[src/rtl/ethernet_ipv4_csum_insert_if.sv]
// AXI4-Stream bundle used on both sides of the IPv4 checksum inserter.
// The master drives payload and valid. The slave drives ready.
interface ethernet_ipv4_csum_insert_if #(
  parameter int DATA_BYTES = 4
) ();
  logic [8*DATA_BYTES-1:0] tdata;
  logic [DATA_BYTES-1:0]   tstrb;
  logic                    tlast;
  logic                    tvalid;
  logic                    tready;

  modport master (output tdata, tstrb, tlast, tvalid, input tready);
  modport slave  (input tdata, tstrb, tlast, tvalid, output tready);
endinterface

[src/rtl/ethernet_ipv4_csum_insert.sv]
// Buffers the first 9 beats of each frame and fills in the IPv4 header checksum
// (bytes 24-25) when the frame is option-less IPv4. The rest of the frame streams through.
module ethernet_ipv4_csum_insert #(
  parameter int C_AXIS_TDATA_NUM_BYTES = 4,  // only 4 is supported
  parameter int C_CSUM_ENABLE          = 1
) (
  input  logic                               AXIS_ACLK,
  input  logic                               AXIS_ARESETN,
  ethernet_ipv4_csum_insert_if.slave         s_axis,
  ethernet_ipv4_csum_insert_if.master        m_axis
);

  localparam int W  = 8 * C_AXIS_TDATA_NUM_BYTES;
  localparam int NB = 9;

  typedef enum logic [1:0] {COLLECT, CALC, DRAIN, STREAM} state_t;

  state_t                              state, state_nxt;
  logic [W-1:0]                        data_buf [NB];
  logic [C_AXIS_TDATA_NUM_BYTES-1:0]   strb_buf [NB];
  logic [3:0]                          wr_idx, rd_idx, beat_cnt;
  logic                                last_seen;
  logic [19:0]                         acc;
  logic [16:0]                         contrib;
  logic [16:0]                         fold1, fold2;
  logic [15:0]                         csum;
  logic                                eligible;
  logic                                s_accept;
  logic                                rd_last;
  logic                                collect_end;

  assign s_accept    = s_axis.tvalid && s_axis.tready;
  assign rd_last     = (rd_idx == beat_cnt - 4'd1);
  assign collect_end = s_axis.tlast || (wr_idx == 4'd8);

  // Big-endian header words carried by the incoming beat. Word 12 (the checksum field) is skipped.
  always_comb begin
    contrib = '0;
    case (wr_idx)
      4'd3:                contrib = {1'b0, s_axis.tdata[23:16], s_axis.tdata[31:24]};
      4'd4, 4'd5, 4'd7:    contrib = {1'b0, s_axis.tdata[7:0],   s_axis.tdata[15:8]}
                                   + {1'b0, s_axis.tdata[23:16], s_axis.tdata[31:24]};
      4'd6:                contrib = {1'b0, s_axis.tdata[23:16], s_axis.tdata[31:24]};
      4'd8:                contrib = {1'b0, s_axis.tdata[7:0],   s_axis.tdata[15:8]};
      default:             contrib = '0;
    endcase
  end

  // Two end-around-carry folds are enough for a 20-bit sum of nine 16-bit words.
  always_comb begin
    fold1 = {1'b0, acc[15:0]} + {13'd0, acc[19:16]};
    fold2 = {1'b0, fold1[15:0]} + {16'd0, fold1[16]};
    csum  = ~fold2[15:0];
  end

  assign eligible = (C_CSUM_ENABLE != 0)
                 && (data_buf[3][7:0]   == 8'h08)
                 && (data_buf[3][15:8]  == 8'h00)
                 && (data_buf[3][23:16] == 8'h45)
                 && (beat_cnt == 4'd9)
                 && (!last_seen || (strb_buf[8][1:0] == 2'b11));

  // NOTE: sequential state uses non-blocking assignments so every flop samples pre-edge values.
  always_ff @(posedge AXIS_ACLK or negedge AXIS_ARESETN) begin
    if (!AXIS_ARESETN) state <= COLLECT;
    else               state <= state_nxt;
  end

  // NOTE: every output of this block gets a default first, so no path can infer a latch.
  always_comb begin
    state_nxt     = state;
    s_axis.tready = 1'b0;
    m_axis.tvalid = 1'b0;
    m_axis.tdata  = '0;
    m_axis.tstrb  = '0;
    m_axis.tlast  = 1'b0;
    case (state)
      COLLECT: begin
        s_axis.tready = AXIS_ARESETN;
        if (s_axis.tvalid && collect_end) state_nxt = CALC;
      end
      CALC: state_nxt = DRAIN;
      DRAIN: begin
        m_axis.tvalid = 1'b1;
        m_axis.tdata  = data_buf[rd_idx];
        m_axis.tstrb  = strb_buf[rd_idx];
        m_axis.tlast  = last_seen && rd_last;
        if (m_axis.tready && rd_last) state_nxt = last_seen ? COLLECT : STREAM;
      end
      STREAM: begin
        m_axis.tvalid = s_axis.tvalid;
        m_axis.tdata  = s_axis.tdata;
        m_axis.tstrb  = s_axis.tstrb;
        m_axis.tlast  = s_axis.tlast;
        s_axis.tready = m_axis.tready;
        if (s_axis.tvalid && m_axis.tready && s_axis.tlast) state_nxt = COLLECT;
      end
      default: state_nxt = COLLECT;
    endcase
  end

  always_ff @(posedge AXIS_ACLK or negedge AXIS_ARESETN) begin
    if (!AXIS_ARESETN) begin
      wr_idx    <= '0;
      rd_idx    <= '0;
      beat_cnt  <= '0;
      last_seen <= 1'b0;
      acc       <= '0;
    end else begin
      case (state)
        COLLECT: if (s_accept) begin
          // Beat 0 restarts the sum, so nothing from the previous frame carries over.
          acc <= ((wr_idx == 4'd0) ? 20'd0 : acc) + {3'd0, contrib};
          if (collect_end) begin
            beat_cnt  <= wr_idx + 4'd1;
            last_seen <= s_axis.tlast;
            wr_idx    <= '0;
          end else begin
            wr_idx <= wr_idx + 4'd1;
          end
        end
        CALC:    rd_idx <= '0;
        DRAIN:   if (m_axis.tready) rd_idx <= rd_idx + 4'd1;
        default: ;
      endcase
    end
  end

  // NOTE: the frame buffer has no reset; its contents are only read after being written.
  always_ff @(posedge AXIS_ACLK) begin
    if (state == COLLECT && s_accept) begin
      data_buf[wr_idx] <= s_axis.tdata;
      strb_buf[wr_idx] <= s_axis.tstrb;
    end else if (state == CALC && eligible) begin
      data_buf[6][15:0] <= {csum[7:0], csum[15:8]};
    end
  end

endmodule

[src/flat_wrapper.sv]
// flat-port wrapper written by rule: the top's interface ports become plain ports
module ethernet_ipv4_csum_insert_flat 
#(
  parameter int C_AXIS_TDATA_NUM_BYTES = 4,                        
  parameter int C_CSUM_ENABLE          = 1
)
  (AXIS_ACLK, AXIS_ARESETN, s_axis_tdata, s_axis_tstrb, s_axis_tlast, s_axis_tvalid, s_axis_tready, m_axis_tdata, m_axis_tstrb, m_axis_tlast, m_axis_tvalid, m_axis_tready);
  ethernet_ipv4_csum_insert_if #(.DATA_BYTES(4)) s_axis_i ();
  ethernet_ipv4_csum_insert_if #(.DATA_BYTES(4)) m_axis_i ();
  input  logic AXIS_ACLK;
  input  logic AXIS_ARESETN;
  input wire logic [$bits(s_axis_i.tdata)-1:0] s_axis_tdata;
  input wire logic [$bits(s_axis_i.tstrb)-1:0] s_axis_tstrb;
  input wire logic [$bits(s_axis_i.tlast)-1:0] s_axis_tlast;
  input wire logic [$bits(s_axis_i.tvalid)-1:0] s_axis_tvalid;
  output wire logic [$bits(s_axis_i.tready)-1:0] s_axis_tready;
  output wire logic [$bits(m_axis_i.tdata)-1:0] m_axis_tdata;
  output wire logic [$bits(m_axis_i.tstrb)-1:0] m_axis_tstrb;
  output wire logic [$bits(m_axis_i.tlast)-1:0] m_axis_tlast;
  output wire logic [$bits(m_axis_i.tvalid)-1:0] m_axis_tvalid;
  input wire logic [$bits(m_axis_i.tready)-1:0] m_axis_tready;
  assign s_axis_i.tdata = s_axis_tdata;
  assign s_axis_i.tstrb = s_axis_tstrb;
  assign s_axis_i.tlast = s_axis_tlast;
  assign s_axis_i.tvalid = s_axis_tvalid;
  assign s_axis_tready = s_axis_i.tready;
  assign m_axis_tdata = m_axis_i.tdata;
  assign m_axis_tstrb = m_axis_i.tstrb;
  assign m_axis_tlast = m_axis_i.tlast;
  assign m_axis_tvalid = m_axis_i.tvalid;
  assign m_axis_i.tready = m_axis_tready;
  ethernet_ipv4_csum_insert #(.C_AXIS_TDATA_NUM_BYTES(C_AXIS_TDATA_NUM_BYTES), .C_CSUM_ENABLE(C_CSUM_ENABLE)) u_core (.AXIS_ACLK(AXIS_ACLK), .AXIS_ARESETN(AXIS_ARESETN), .s_axis(s_axis_i), .m_axis(m_axis_i));
endmodule
[config.mk]
export PLATFORM = asap7
export DESIGN_NAME = ethernet_ipv4_csum_insert_flat
export DESIGN_NICKNAME = d
export VERILOG_FILES = /design/src/rtl/ethernet_ipv4_csum_insert_if.sv /design/src/rtl/ethernet_ipv4_csum_insert.sv /design/src/flat_wrapper.sv
export SDC_FILE = /design/constraint.sdc
export NUM_CORES = 1
export LEC_CHECK = 0
export BUFFER_PORTS_ARGS = -buffer_cell BUFx2_ASAP7_75t_R
export CORE_MARGIN = 2
export CORE_UTILIZATION = 58
export CORNER = BC
export DETAILED_ROUTE_END_ITERATION = 8
export GPL_TIMING_DRIVEN = 0
export PLACE_DENSITY = 0.75
export SYNTH_ARGS = -nofsm -noshare
export SYNTH_HDL_FRONTEND = slang
export SYNTH_SLANG_ARGS = --single-unit
[constraint.sdc]
# times in ps, capacitances in fF
create_clock -name AXIS_ACLK -period 620 [get_ports AXIS_ACLK]
set_clock_uncertainty 20 [all_clocks]
set_input_delay 124 -clock AXIS_ACLK [delete_from_list [all_inputs] [get_ports AXIS_ACLK]]
set_output_delay 124 -clock AXIS_ACLK [all_outputs]
set_load 10 [all_outputs]
-- Yosys cells after proc, flatten, opt, wreduce, memory -nomap -nowiden
Memories as Yosys holds them, arrays and structs flattened.
Index checks and enable logic that the tools add are counted.
W data, S select, Z words.
- multiplexer cells: 23
- bitwise logic cells: 1
- add/sub/neg operators: 7
- reduce and logical (&&, ||, !) cells: 26
- equal/unequal tests: 18
- operators by type and width (cell ; count):
    $pmux W32 S2 ; 1
    $pmux W17 S3 ; 1
    $mux W32 ; 1
    $reduce_or A32 Y1 ; 1
    $add A20 B17 Y20 ; 1
    $mux W20 ; 1
    $add A16 B16 Y17 ; 1
    $add A16 B4 Y17 ; 1
    $add A16 B1 Y16 ; 1
    $eq A4 B3 Y1 const B ; 4
    $not A16 Y16 ; 1
    $pmux W4 S2 ; 2
    $logic_and A1 B1 Y1 ; 12
    $mux W4 ; 3
    $mux W2 ; 5
    $add A4 B1 Y4 const B ; 2
    $eq A4 B4 Y1 const B ; 2
    $eq A8 B4 Y1 const B ; 1
    $eq A8 B7 Y1 const B ; 1
    $logic_not A8 Y1 ; 1
    $pmux W2 S4 ; 1
    $eq A2 B2 Y1 const B ; 3
    $ne A2 B1 Y1 const B ; 3
    $pmux W1 S2 ; 3
    15 further kinds ; 22
- RAM bits: 324
- word-level logic and storage cells: 83
- output and inout bits: 39
- register bits: 35
- bits of input ports: 41
- memories kept: 2
- memories (name ; depth ; width ; rd ports ; clocked after Yosys merged registers in ; wr ports ; RTL line ; source):
    u_core.data_buf ; 9 ; 32 ; 2 ; 0 ; 1 ; ethernet_ipv4_csum_insert.sv:19 ; logic [W-1:0] data_buf [NB];
    u_core.strb_buf ; 9 ; 4 ; 2 ; 0 ; 1 ; ethernet_ipv4_csum_insert.sv:20 ; logic [C_AXIS_TDATA_NUM_BYTES-1:0] strb_buf [NB];

-- Logic depth before layout (Yosys ltp)
Gate-level depths: netlist of the first run.
An unclocked memory read counts as a cell.
- depth in word-level cells: 12
- depth in mapped cells: 17
- gate-level depth less buffers: 17

-- Worst setup path before layout of the first run
Ideal clock, no wire load.
- path kind: input port to flip-flop
- from: input port s_axis_tdata[24]
- to: register u_core.acc[18]
- library setup time: 14.7 ps
- buffers on the path: 1
- setup slack: 123.0 ps
- cell stages on the path: 15
- data required time: 585.3 ps
- arrival: 462.4 ps
- path through: BUFx2 > AND2x2 > FAx1 > INVx1 > OA211x2 > OA211x2 > OR3x1 > XOR2x2 > AO222x2 > XNOR2x2 > OR5x1 > AO211x2 > AO21x2 > AO21x1 > XNOR2x2
- word-level cells in the longest chain between the ends: 3
- RTL lines (element ; RTL line ; source):
    start, declared ; flat_wrapper.sv:12 ; input wire logic [$bits(s_axis_i.tdata)-1:0] s_axis_tdata;
    $add A16 B16 Y17 ; ethernet_ipv4_csum_insert.sv:42 ; + {1'b0, s_axis.tdata[23:16], s_axis.tdata[31:24]};
    $pmux W17 S3 * ; ethernet_ipv4_csum_insert.sv:39 ; case (wr_idx)
    $add A20 B17 Y20 * ; ethernet_ipv4_csum_insert.sv:113 ; acc <= ((wr_idx == 4'd0) ? 20'd0 : acc) + {3'd0, contrib};
    end signal, assigned ; ethernet_ipv4_csum_insert.sv:113 ;
    end, declared ; ethernet_ipv4_csum_insert.sv:23 ; logic [19:0] acc;
Every way passes the cells marked *; elsewhere a longest branch is shown, timed or not.
A chain may end at the register's enable or synchronous reset.

-- Worst setup path after layout of the first run
- from: register u_core.rd_idx[0]
- to: output port m_axis_tdata[21]
- word-level cells in the longest chain between the ends: 2
- RTL lines (element ; RTL line ; source):
    start, declared ; ethernet_ipv4_csum_insert.sv:21 ; logic [3:0] wr_idx, rd_idx, beat_cnt;
    start signal, assigned ; ethernet_ipv4_csum_insert.sv:123 ; DRAIN: if (m_axis.tready) rd_idx <= rd_idx + 4'd1;
    $mem_v2 Z9 W32 ; - ;
    $pmux W32 S2 ; ethernet_ipv4_csum_insert.sv:77 ; case (state)
    end, declared ; flat_wrapper.sv:17 ; output wire logic [$bits(m_axis_i.tdata)-1:0] m_axis_tdata;
No other way between the ends.

==> impl_metrics.yaml, run 1 <==
run_status:
  run_status: "finished, final reports clean"
place:
  gp_routability_congestion: 0.627
  post-place-cells: 2712
  number_of_i_o_port_buffers: 56
  post-dp-hpwl_mm: 6.27
layout:
  nFillCells: 2758
  final_nets: 2611
  flow.area_growth_from_synthesis_pct: 5.70
  finalCoreUtilization_pct: 62.1
  drive_above_1_share_pct: 37.8
  n_antenna_cell: 0
  fin_cells: 2743
yosys:
  asyncSetResetFlopFracSynth_pct: 9.75
  synth_area_um2: 304
  yosysTopAreaCell: "DFFHQNx1"
  flip_flop_cell_with_the_highest_count_after_synthesis: "DFFHQNx1"
  yosysUniqueCellTypes: 46
  yosysSeqAreaShare_pct: 35.5
  syn_avg_cell_area_um2: 0.124
  synth.ff_latch_count: 359
  synth_top_area_share_pct: 31.1
  yosys_warnings: 1
  syn_inst: 2454
  ranking_of_synthesized_cells_by_area: "DFFHQNx1 (31%), AO21x1 (12%), OA211x2 (7.6%), NOR2x1 (7.2%), AND2x2 (5.6%)"
route:
  detailroute.via_count: 23200
  viasPerCell: 8.44
  drtIter0Drc: 461
  wirelength_mm: 8.01
  drc: 0
  wl_per_cell_um: 2.92
  route.antenna.remaining_nets: 0
  drtPass1Iterations: 4
timing:
  finalWorstPathRequiredPeriod_ps: 536
  final.period_utilization_pct: 86.4
  setup-violations-final: 0
  relative_slew_margins_pct: 53.4
  unrepaired_setup_endpoints_after_global_routing: "false"
  max_clock_freq_mhz: 1870
  final.setup.tns_ps: 0
  finalMaxSlewViolations: 0
  worstMarginPinSlew_ps: 149
  finalHoldViolations: 0
power_and_ir_drop:
  p_int_mw: 2.29
  switching_share_pct: 40.8
  power_frac_seq_pct: 28.4
  p_sw_mw: 1.58
  ir_worst_vdd_uv: 4200
  power_leakage_nw: 223
  cellPowerDensity_nw_per_um2: 12100
  comb_power_share_pct: 56.2
  pwr-share-clk_pct: 15.4
global_route:
  globalRouteTotalUtil_pct: 12.7
  first_global_vias: 20500
  grt_start_max_net_pins: 37
  grt_first_pass_wirelength_mm: 11.8
  gr-total-overflow: 0
setup_path:
  cp_data_required_time_ps: 476
  worstSetupPathType: "reg -> out"
  rr_endpoint: "u_core.data_buf[5][10]$_DFFE_PP_"
  number_of_cell_instances_on_the_worst_register_to_register_path: 17
  setup.worst_path.start_class: "register"
  path_max_fanout: 10
  arrival_ps: 392
  worstReg2RegStart: "u_core.acc[0]$_DFFE_PN0P_"
  crit_path_end_kind: "output port"
  setup.reg_to_reg.worst_slack_ps: 110
clocking:
  htree_num_levels: 1
  insertion_delay_ps: 71
  ctsLongestPathBuffers: 3
  tritoncts.num_buffers: 19
  cts_setup_buffers: 0
  clock_sinks: 359
  clk_transition_reported_paths_ps: 16
  tritoncts: "done"
  cts-resized-gates: 0
  clock_tree.root_cell: "BUFx8"
  post_cts_hold_buffer_count: 0
floorplan:
  die_h_um: 26.9
  placementRows: 84
  io_pins: 80
  start_util_pct: 58.7
  dieArea_um2: 722
  placeableCoreArea_um2: 517
  die_w_um: 26.9
worst_hold_path:
  hold_path.class: "reg -> reg"
  hold-path-endpoint: "u_core.data_buf[7][12]$_DFFE_PP_"
  worstHoldStart: "u_core.data_buf[7][12]$_DFFE_PP_"
  min_delay_path_depth: 2
job:
  max_cap_viols: 0
==> power by group through the flow <==
stage	clock network, mW	logic, mW	registers [mW]
2_1_floorplan	0	1.82	1.11
3_3_place_gp	0	2.15	1.13
3_5_place_dp	0	2.16	1.13
4_1_cts	0.597	2.16	1.10
5_1_grt	0.620	2.24	1.10
6_report	0.597	2.18	1.10
==> layout by cell type, fill, tap and decap left out, types with 5 or more instances in the layout <==
cell and instances:
OA21x2 124, INVx1 152, BUFx2 254, AND5x1 5
OAI21x1 9, AO21x1 406, OA211x2 197, AOI211x1 9
AND4x1 23, NAND2x1 154, AO211x2 9, DFFHQNx1 324
MAJx2 18, AND2x2 193, TIEHIx1 35, DFFASRHQNx1 35
OA31x2 8, XOR2x2 20, BUFx16f 16, OR4x1 12
AO22x1 10, AND3x1 60, NOR3x1 6, AO32x1 10
FAx1 5, OR2x2 58, NOR2x1 250, AOI21x1 17
XNOR2x2 48, OR3x1 62
==> per-stage QoR <==
step           hold slack, ps  power, mW  cell area [um2]  setup slack [ps]
3_5_place_dp             23.9       3.29              314              94.3
3_3_place_gp             23.6       3.28              314              97.1
2_1_floorplan            23.0       2.94              305               123
5_1_grt                  25.5       3.97              321              70.8
6_report                 24.4       3.88              321              84.1
4_1_cts                  24.5       3.86              321              82.6
==> cell families after synthesis <==
logic type,Yosys count,synth area share (%)
simple gates,831,24.4
compound gates,822,28.4
flops,359,35.5
buf+inv,350,7.01
xor+xnor,68,3.59
fa+ha+maj,23,1.11
other cells,1,0.0144
==> worst max-delay path by stage <==
stage | depth (start not counted) | from | to
6_report | 11 | u_core.rd_idx[0]$_DFFE_PN0P_ | m_axis_tdata[21]
5_1_grt | 11 | u_core.rd_idx[0]$_DFFE_PN0P_ | m_axis_tdata[22]
3_5_place_dp | 15 | s_axis_tdata[24] | u_core.acc[19]$_DFFE_PN0P_
3_3_place_gp | 15 | s_axis_tdata[24] | u_core.acc[19]$_DFFE_PN0P_
2_1_floorplan | 15 | s_axis_tdata[24] | u_core.acc[18]$_DFFE_PN0P_
4_1_cts | 11 | u_core.rd_idx[0]$_DFFE_PN0P_ | m_axis_tdata[21]
==> worst max-delay path, stage by stage, from the launching register on <==
cell	delay, ps
DFFASRHQNx1	61
BUFx2	33
BUFx2	34
BUFx2	30
OA211x2	23
INVx1	6
OA211x2	25
OR3x1	19
OA211x2	25
INVx1	6
OA211x2	22
BUFx2	28
==> sequential cells by signal, indices dropped and copies added (netlist names) <==
| register | flops |
|---|---|
| u_core.acc | 20 |
| u_core.data_buf | 288 |
| u_core.state | 2 |
| u_core.strb_buf | 36 |
| u_core.last_seen | 1 |
| u_core.wr_idx | 4 |
| u_core.beat_cnt | 4 |
| u_core.rd_idx | 4 |
==> layer usage <==
| layer | share of wire (%) | routed length, um | vias to the layer above | global-route usage [%] |
|---|---|---|---|---|
| M3 | 50 | 3990 | 1665 | 27.3 |
| M2 | 35 | 2770 | 12700 | 28.4 |
| M1 | - | - | 8558 | - |
| M4 | 11 | 919 | 208 | 2.55 |
| M5 | 4.0 | 317 | 2 | 3.27 |
| M6 | 0.025 | 2 | 0 | 0 |
| M7 | 0 | 0 | - | 0 |
==> final cells by class <==
cell class              count  area, um2  share of cell area (%)
clock inverters             5      0.437                   0.136
clock buffers              26       6.42                    2.00
plain buffers             198       14.6                    4.56
tie cells                  35       1.53                   0.477
inverters                 152       6.65                    2.07
repair buffers             56       4.08                    1.27
multi-input cells        1744        175                    54.4
flip-flops and latches    359        108                    33.6
well taps                 168       4.90                    1.53
==> synthesized netlist by cell type, drive strengths merged, types with 3 or more instances <==
library cell  count
AND2            193
AND3             60
AND4             23
AND5              5
AO21            407
AO211             9
AO22             10
AO222             4
AO31              4
AO32             10
AOI21            17
AOI211            9
AOI22             3
AOI221            4
BUF             198
DFFASRHQN        35
DFFHQN          324
FA                5
INV             152
MAJ              18
NAND2           154
NAND3             3
NOR2            250
NOR3              6
OA21            124
OA211           197
OA31              8
OAI21             9
OR2              58
OR3              63
OR4              12
OR5               4
XNOR2            48
XOR2             20
No activity file was read; power rests on OpenSTA's default activity.
==> inputs of run 2 (changes only) <==
--- a/config.mk
+++ b/config.mk
@@ -7,11 +7,12 @@
 export LEC_CHECK = 0
 export BUFFER_PORTS_ARGS = -buffer_cell BUFx2_ASAP7_75t_R
 export CORE_MARGIN = 2
-export CORE_UTILIZATION = 58
+export CORE_UTILIZATION = 57
 export CORNER = BC
 export DETAILED_ROUTE_END_ITERATION = 8
+export GPL_ROUTABILITY_DRIVEN = 0
 export GPL_TIMING_DRIVEN = 0
-export PLACE_DENSITY = 0.75
+export PLACE_DENSITY = 0.77
 export SYNTH_ARGS = -nofsm -noshare
 export SYNTH_HDL_FRONTEND = slang
 export SYNTH_SLANG_ARGS = --single-unit
==> constraint.sdc (replaced) <==
# times in ps, capacitances in fF
create_clock -name AXIS_ACLK -period 470 [get_ports AXIS_ACLK]
set_clock_uncertainty 20 [all_clocks]
set_input_delay 94 -clock AXIS_ACLK [delete_from_list [all_inputs] [get_ports AXIS_ACLK]]
set_output_delay 94 -clock AXIS_ACLK [all_outputs]
set_load 10 [all_outputs]
==> impl_metrics.yaml, run 2 (same netlist as run 1, synthesis figures left out) <==
timing:
  relative_slew_margins_pct: 49.6
  final.setup.tns_ps: 0
  finalHoldViolations: 0
  final.period_utilization_pct: 98.2
  finalMaxSlewViolations: 0
  max_clock_freq_mhz: 2170
  worstMarginPinSlew_ps: 161
  finalWorstPathRequiredPeriod_ps: 462
  setup-violations-final: 0
  unrepaired_setup_endpoints_after_global_routing: "false"
setup_path:
  crit_path_max_incr_delay_ps: 44
  worst_path_max_delay_cell: "DFFASRHQNx1"
  path_max_fanout: 10
  arrival_ps: 348
  critical_path.most_common_cell: "OA211x2"
  setup.worst_path.start_class: "register"
  worstPathCellList: "BUFx6f > BUFx6f > BUFx3 > AND2x2 > AO21x1 > OR2x2 > OA211x2 > OR3x1 > OA211x2 > INVx1 > OA211x2 > BUFx4f"
  timing.critical_path.buf_inv: 5
  cp_data_required_time_ps: 356
  worstSetupPathType: "reg -> out"
  critical-path-top-delay-family: "compound AO/OA/AOI/OAI gates"
  crit_path_end_kind: "output port"
route:
  routed.top_layer: "M6"
  route.antenna.remaining_nets: 0
  routed-wl-m3_mm: 4.01
  m4RoutedLength_um: 942
  wirelength_mm: 8.02
  wl_per_cell_um: 2.90
  wirelength_m2_mm: 2.79
  viasPerCell: 8.43
  drtIter0Drc: 670
  drc: 0
  drtPass1Iterations: 4
  detailroute.via_count: 23300
clocking:
  clock_tree.root_cell: "BUFx8"
  htree_num_levels: 1
  post_cts_hold_buffer_count: 0
  ctsLongestPathBuffers: 3
  tritoncts: "done"
  clock_sinks: 359
  insertion_delay_ps: 70
  tritoncts.num_buffers: 20
  clk_transition_reported_paths_ps: 17
layout:
  largest_register_ff_count: 288
  drive_above_1_share_pct: 38.6
  flow.area_growth_from_synthesis_pct: 7.31
  most_frequent_standard_cell_in_the_layout_excluding_fill_and_tap_cells: "AO21x1"
  layout_common_cells: "AO21x1 (404), DFFHQNx1 (324), NOR2x1 (250)"
  final_nets: 2631
  n_antenna_cell: 0
  registers.top_by_ff_count: "u_core.data_buf"
  top_flop_regs: "u_core.data_buf: 288 flops, u_core.strb_buf: 36 flops, u_core.acc: 20 flops"
  final_area_um2: 326
job:
  max_cap_viols: 0
floorplan:
  placeableCoreArea_um2: 522
  dieArea_um2: 733
  die_h_um: 27.1
  placementRows: 84
  io_pins: 80
  start_util_pct: 58.2
  die_w_um: 27.1
run_status:
  run_status: "finished, final reports clean"
power_and_ir_drop:
  power_leakage_nw: 228
  cellPowerDensity_nw_per_um2: 16300
  ir_worst_vdd_uv: 7030
worst_hold_path:
  hold_path.class: "in -> async"
global_route:
  grt_first_pass_wirelength_mm: 11.7
  first_global_vias: 20300
  globalRouteTotalUtil_pct: 12.5
  grt_start_max_net_pins: 37
  gr-total-overflow: 0
place:
  placed_cell_area_um2: 314
  number_of_i_o_port_buffers: 56
  post-dp-hpwl_mm: 6.22
==> run 2: metal layers <==
| layer | GRT usage, % | vias to the layer above |
|---|---|---|
| M2 | 28.8 | 12800 |
| M1 | - | 8602 |
| M5 | 2.80 | 4 |
| M6 | 0 | 0 |
| M4 | 1.93 | 187 |
| M3 | 26.9 | 1751 |
| M7 | 0 | - |
==> run 2: power by group <==
group	total (mW)	leakage [nW]	internal, mW	switching (mW)
Sequential	1.44	46.1	1.34	0.104
Combinational	3.03	175	1.42	1.61
Clock	0.842	7.33	0.430	0.412
Total	5.31	228	3.18	2.13
==> run 2: worst paths after layout <==
kind                                                  startpoint                          endpoint  slack, ps  cells past startpoint
max in group asynchronous                           AXIS_ARESETN      u_core.rd_idx[1]$_DFFE_PN0P_        366                      1
min in group AXIS_ACLK          u_core.data_buf[5][27]$_DFFE_PP_  u_core.data_buf[5][27]$_DFFE_PP_         25                      2
worst min register to register  u_core.data_buf[5][27]$_DFFE_PP_  u_core.data_buf[5][27]$_DFFE_PP_         25                      2
worst max-delay path                u_core.rd_idx[0]$_DFFE_PN0P_                  m_axis_tdata[13]          8                     12
worst max register to register         u_core.acc[0]$_DFFE_PN0P_  u_core.data_buf[6][10]$_DFFE_PP_         13                     17
worst min-delay path                                AXIS_ARESETN        u_core.acc[11]$_DFFE_PN0P_         15                      1
==> run 2: repair_timing <==
| item | CTS | global route |
|---|---|---|
| cloned | 0 | 5 |
| setup endpoints to repair | 55 | 56 |
| endpoints found under the hold margin | 0 | 0 |
| resized for setup | 42 | 71 |
| setup buffers | 4 | 10 |
| pin swaps | 1 | 8 |
==> run 2: area by class of cell <==
class | instances | area, um2
multi-input cells | 1745 | 175
clock inverters | 4 | 0.569
plain buffers | 198 | 15.9
fillers | 2739 | 196
inverters | 152 | 6.69
well taps | 168 | 4.90
clock buffers | 30 | 7.26
repair buffers | 74 | 6.56
flip-flops and latches | 359 | 108
tie cells | 35 | 1.53
==> run 2: worst register-to-register path, stage delays in order, from the launching register on <==
cell and delay [ps]:
DFFASRHQNx1 49, NOR2x1 16, FAx1 20, FAx1 21, INVx1 15, FAx1 23
INVx1 13, OR4x1 29, OR2x2 22, OR3x2 30, OR3x1 30, OR3x1 28
OR3x1 25, OR2x2 20, NOR2x1 12, XNOR2x2 31, AO21x2 25, OA21x2 23
==> run 2: stage by stage <==
stage	worst slack [ps]	utilization (%)	instances	hold slack (ps)	total power, mW
after floorplan	2.96	-	2488	23.0	3.87
after global placement	-23.0	60.2	2712	23.7	4.31
after detailed placement	-26.3	60.2	2712	24.1	4.33
after CTS	1.56	61.9	2750	23.8	5.19
after global routing	0.433	62.4	2765	14.4	5.42
final	8.24	62.4	2765	14.7	5.31
==> inputs of run 3 (changes only) <==
--- a/config.mk
+++ b/config.mk
@@ -5,6 +5,7 @@
 export SDC_FILE = /design/constraint.sdc
 export NUM_CORES = 1
 export LEC_CHECK = 0
+export ABC_AREA = 1
 export BUFFER_PORTS_ARGS = -buffer_cell BUFx2_ASAP7_75t_R
 export CORE_MARGIN = 2
 export CORE_UTILIZATION = 57
@@ -13,6 +14,7 @@
 export GPL_ROUTABILITY_DRIVEN = 0
 export GPL_TIMING_DRIVEN = 0
 export PLACE_DENSITY = 0.77
+export SLEW_MARGIN = 20
 export SYNTH_ARGS = -nofsm -noshare
 export SYNTH_HDL_FRONTEND = slang
 export SYNTH_SLANG_ARGS = --single-unit
==> impl_metrics.yaml, run 3 <==
run_status:
  run_status: "finished, final reports clean"
yosys:
  synth.top_cells.by_count: "AO21x1 (395), DFFHQNx1 (324), INVx1 (282)"
  synth_top_area_share_pct: 31.3
  ranking_of_synthesized_cells_by_area: "DFFHQNx1 (31%), AO21x1 (11%), NOR2x1 (7.4%), AOI21x1 (6.6%), NAND2x1 (5.9%)"
  yosys_warnings: 1
  yosysTopAreaCell: "DFFHQNx1"
  synth_area_um2: 302
  synth.ff_latch_count: 359
  syn_avg_cell_area_um2: 0.121
  asyncSetResetFlopFracSynth_pct: 9.75
  yosysUniqueCellTypes: 45
  syn_inst: 2492
  yosysSeqAreaShare_pct: 35.7
  flip_flop_cell_with_the_highest_count_after_synthesis: "DFFHQNx1"
  synth.most_common_cell: "AO21x1"
setup_path:
  setup.worst_path.start_class: "register"
  rr_endpoint: "u_core.data_buf[4][7]$_DFFE_PP_"
  setup.reg_to_reg.worst_slack_ps: 14
  path_max_fanout: 10
  cp_data_required_time_ps: 356
  worstSetupPathType: "reg -> out"
  number_of_cell_instances_on_the_worst_register_to_register_path: 21
  crit_path_end_kind: "output port"
  worstReg2RegStart: "u_core.acc[16]$_DFFE_PN0P_"
  arrival_ps: 348
global_route:
  grt_first_pass_wirelength_mm: 11.9
  globalRouteTotalUtil_pct: 13.1
  gr-total-overflow: 0
  grt_start_max_net_pins: 37
  first_global_vias: 20100
clocking:
  clk_transition_reported_paths_ps: 20
  ctsLongestPathBuffers: 3
  clock_sinks: 359
  tritoncts.num_buffers: 20
  tritoncts: "done"
  htree_num_levels: 1
  clock_tree.root_cell: "BUFx8"
  insertion_delay_ps: 75
timing:
  final.setup.tns_ps: 0
  worstMarginPinSlew_ps: 129
  worst_setup_margin_ps: 8.08
  relative_slew_margins_pct: 59.7
  max_clock_freq_mhz: 2160
  finalHoldViolations: 0
  final.period_utilization_pct: 98.3
  finalWorstPathRequiredPeriod_ps: 462
  unrepaired_setup_endpoints_after_global_routing: "false"
  setup-violations-final: 0
  hold_slack_ps: 15.9
  finalMaxSlewViolations: 0
worst_hold_path:
  hold_path.class: "in -> async"
power_and_ir_drop:
  p_int_mw: 2.95
  ir_worst_vdd_uv: 5380
  power_frac_seq_pct: 29.7
  pwr-share-clk_pct: 17.5
  p_sw_mw: 2.10
  power_leakage_nw: 209
  switching_share_pct: 41.6
  comb_power_share_pct: 52.8
  cellPowerDensity_nw_per_um2: 15700
route:
  drtPass1Iterations: 4
  drc: 0
  route.antenna.remaining_nets: 0
  viasPerCell: 8.30
  wl_per_cell_um: 2.96
  detailroute.via_count: 23100
  wirelength_mm: 8.23
  drtIter0Drc: 512
place:
  number_of_i_o_port_buffers: 59
  post-dp-hpwl_mm: 6.58
  post-place-cells: 2753
  pre_cts_ws_ps: 28.7
  placed_cell_area_um2: 312
job:
  max_cap_viols: 0
layout:
  top_flop_regs: "u_core.data_buf: 288 flops, u_core.strb_buf: 36 flops, u_core.acc: 20 flops"
  nFillCells: 2779
  registers.top_by_ff_count: "u_core.data_buf"
  most_frequent_standard_cell_in_the_layout_excluding_fill_and_tap_cells: "AO21x1"
  largest_register_ff_count: 288
  final_area_um2: 321
  drive_above_1_share_pct: 26.1
  footprint_of_the_multi_input_gates_um2: 167
  seq_cell_area_um2: 108
  final_nets: 2654
  n_antenna_cell: 0
  flow.area_growth_from_synthesis_pct: 6.46
  layout_common_cells: "AO21x1 (395), DFFHQNx1 (324), INVx1 (281)"
  fin_cells: 2786
floorplan:
  die_w_um: 27.0
  start_util_pct: 58.0
  placementRows: 84
  io_pins: 80
  die_h_um: 27.0
  placeableCoreArea_um2: 521
  dieArea_um2: 729
[run 3: worst max-delay path, cell delays in order (launching register included)]
cell         delay [ps]
DFFASRHQNx1          56
INVx1                16
BUFx2                29
BUFx2                29
AO21x1               19
AO21x1               19
OA21x2               15
AO21x1               15
OA211x2              29
OAI22x1              13
BUFx3                26
[run 3: logic make-up (layout without fill, tap and decap cells)]
| family | Yosys count | after routing | share of synthesized area (%) |
|---|---|---|---|
| buffers and inverters | 469 | 561 | 8.85 |
| and+or+nand+nor | 711 | 711 | 21.4 |
| DFF | 359 | 359 | 35.7 |
| AOI/OAI and AO/OA | 886 | 886 | 30.5 |
| other | 1 | 35 | 0.0145 |
| adders and majority gates | 11 | 11 | 0.599 |
| xor gates and xnor gates | 55 | 55 | 2.97 |
[run 3: per-stage QoR]
step	utilization, %	total power, mW
CTS	61.7	5.01
floorplan	-	3.67
detailed placement	60.0	4.15
global route	61.7	5.14
finish	61.7	5.04
global placement	60.0	4.13
[run 3: area by class of cell]
class                   count  share of cell area (%)
plain buffers             170                    4.16
clock buffers              28                    2.31
clock inverters             4                   0.290
inverters                 299                    4.18
multi-input cells        1663                    52.1
flip-flops and latches    359                    33.5
well taps                 168                    1.52
tie cells                  35                   0.477
repair buffers             60                    1.43
[run 3: repair_timing]
item                                    CTS  global route
gates resized for setup                  12             7
endpoints found under the setup margin   14            21
setup buffers                             0             1
endpoints found under the hold margin     0             0
hold buffers                              0             0
[run 3: layer usage]
metal | up-vias | track usage [%] | routed length, um
M5 | 0 | 2.81 | 288
M1 | 8336 | - | -
M7 | - | 0 | 0
M3 | 1915 | 27.9 | 4050
M4 | 171 | 2.64 | 1120
M6 | 0 | 0 | 0
M2 | 12700 | 29.9 | 2770
[run 3: worst max path at each step]
stage / start / to / slack, ps / depth (start not counted)
after floorplan: u_core.acc[16]$_DFFE_PN0P_ / u_core.data_buf[1][7]$_DFFE_PP_ / 65 / 21
after global routing: u_core.rd_idx[1]$_DFFE_PN0P_ / m_axis_tdata[17] / 0.7 / 10
after detailed placement: u_core.acc[16]$_DFFE_PN0P_ / u_core.data_buf[4][7]$_DFFE_PP_ / 29 / 21
final: u_core.rd_idx[1]$_DFFE_PN0P_ / m_axis_tdata[17] / 8 / 10
after CTS: u_core.rd_idx[0]$_DFFE_PN0P_ / m_axis_tdata[0] / 2 / 8
after global placement: u_core.acc[16]$_DFFE_PN0P_ / u_core.data_buf[4][7]$_DFFE_PP_ / 34 / 21
[run 3: power groups by stage]
stage	clock (mW)	sequential [mW]	combinational, mW
4_1_cts	0.879	1.50	2.63
3_5_place_dp	0	1.54	2.61
5_1_grt	0.906	1.50	2.73
2_1_floorplan	0	1.52	2.15
6_report	0.881	1.50	2.67
3_3_place_gp	0	1.54	2.60
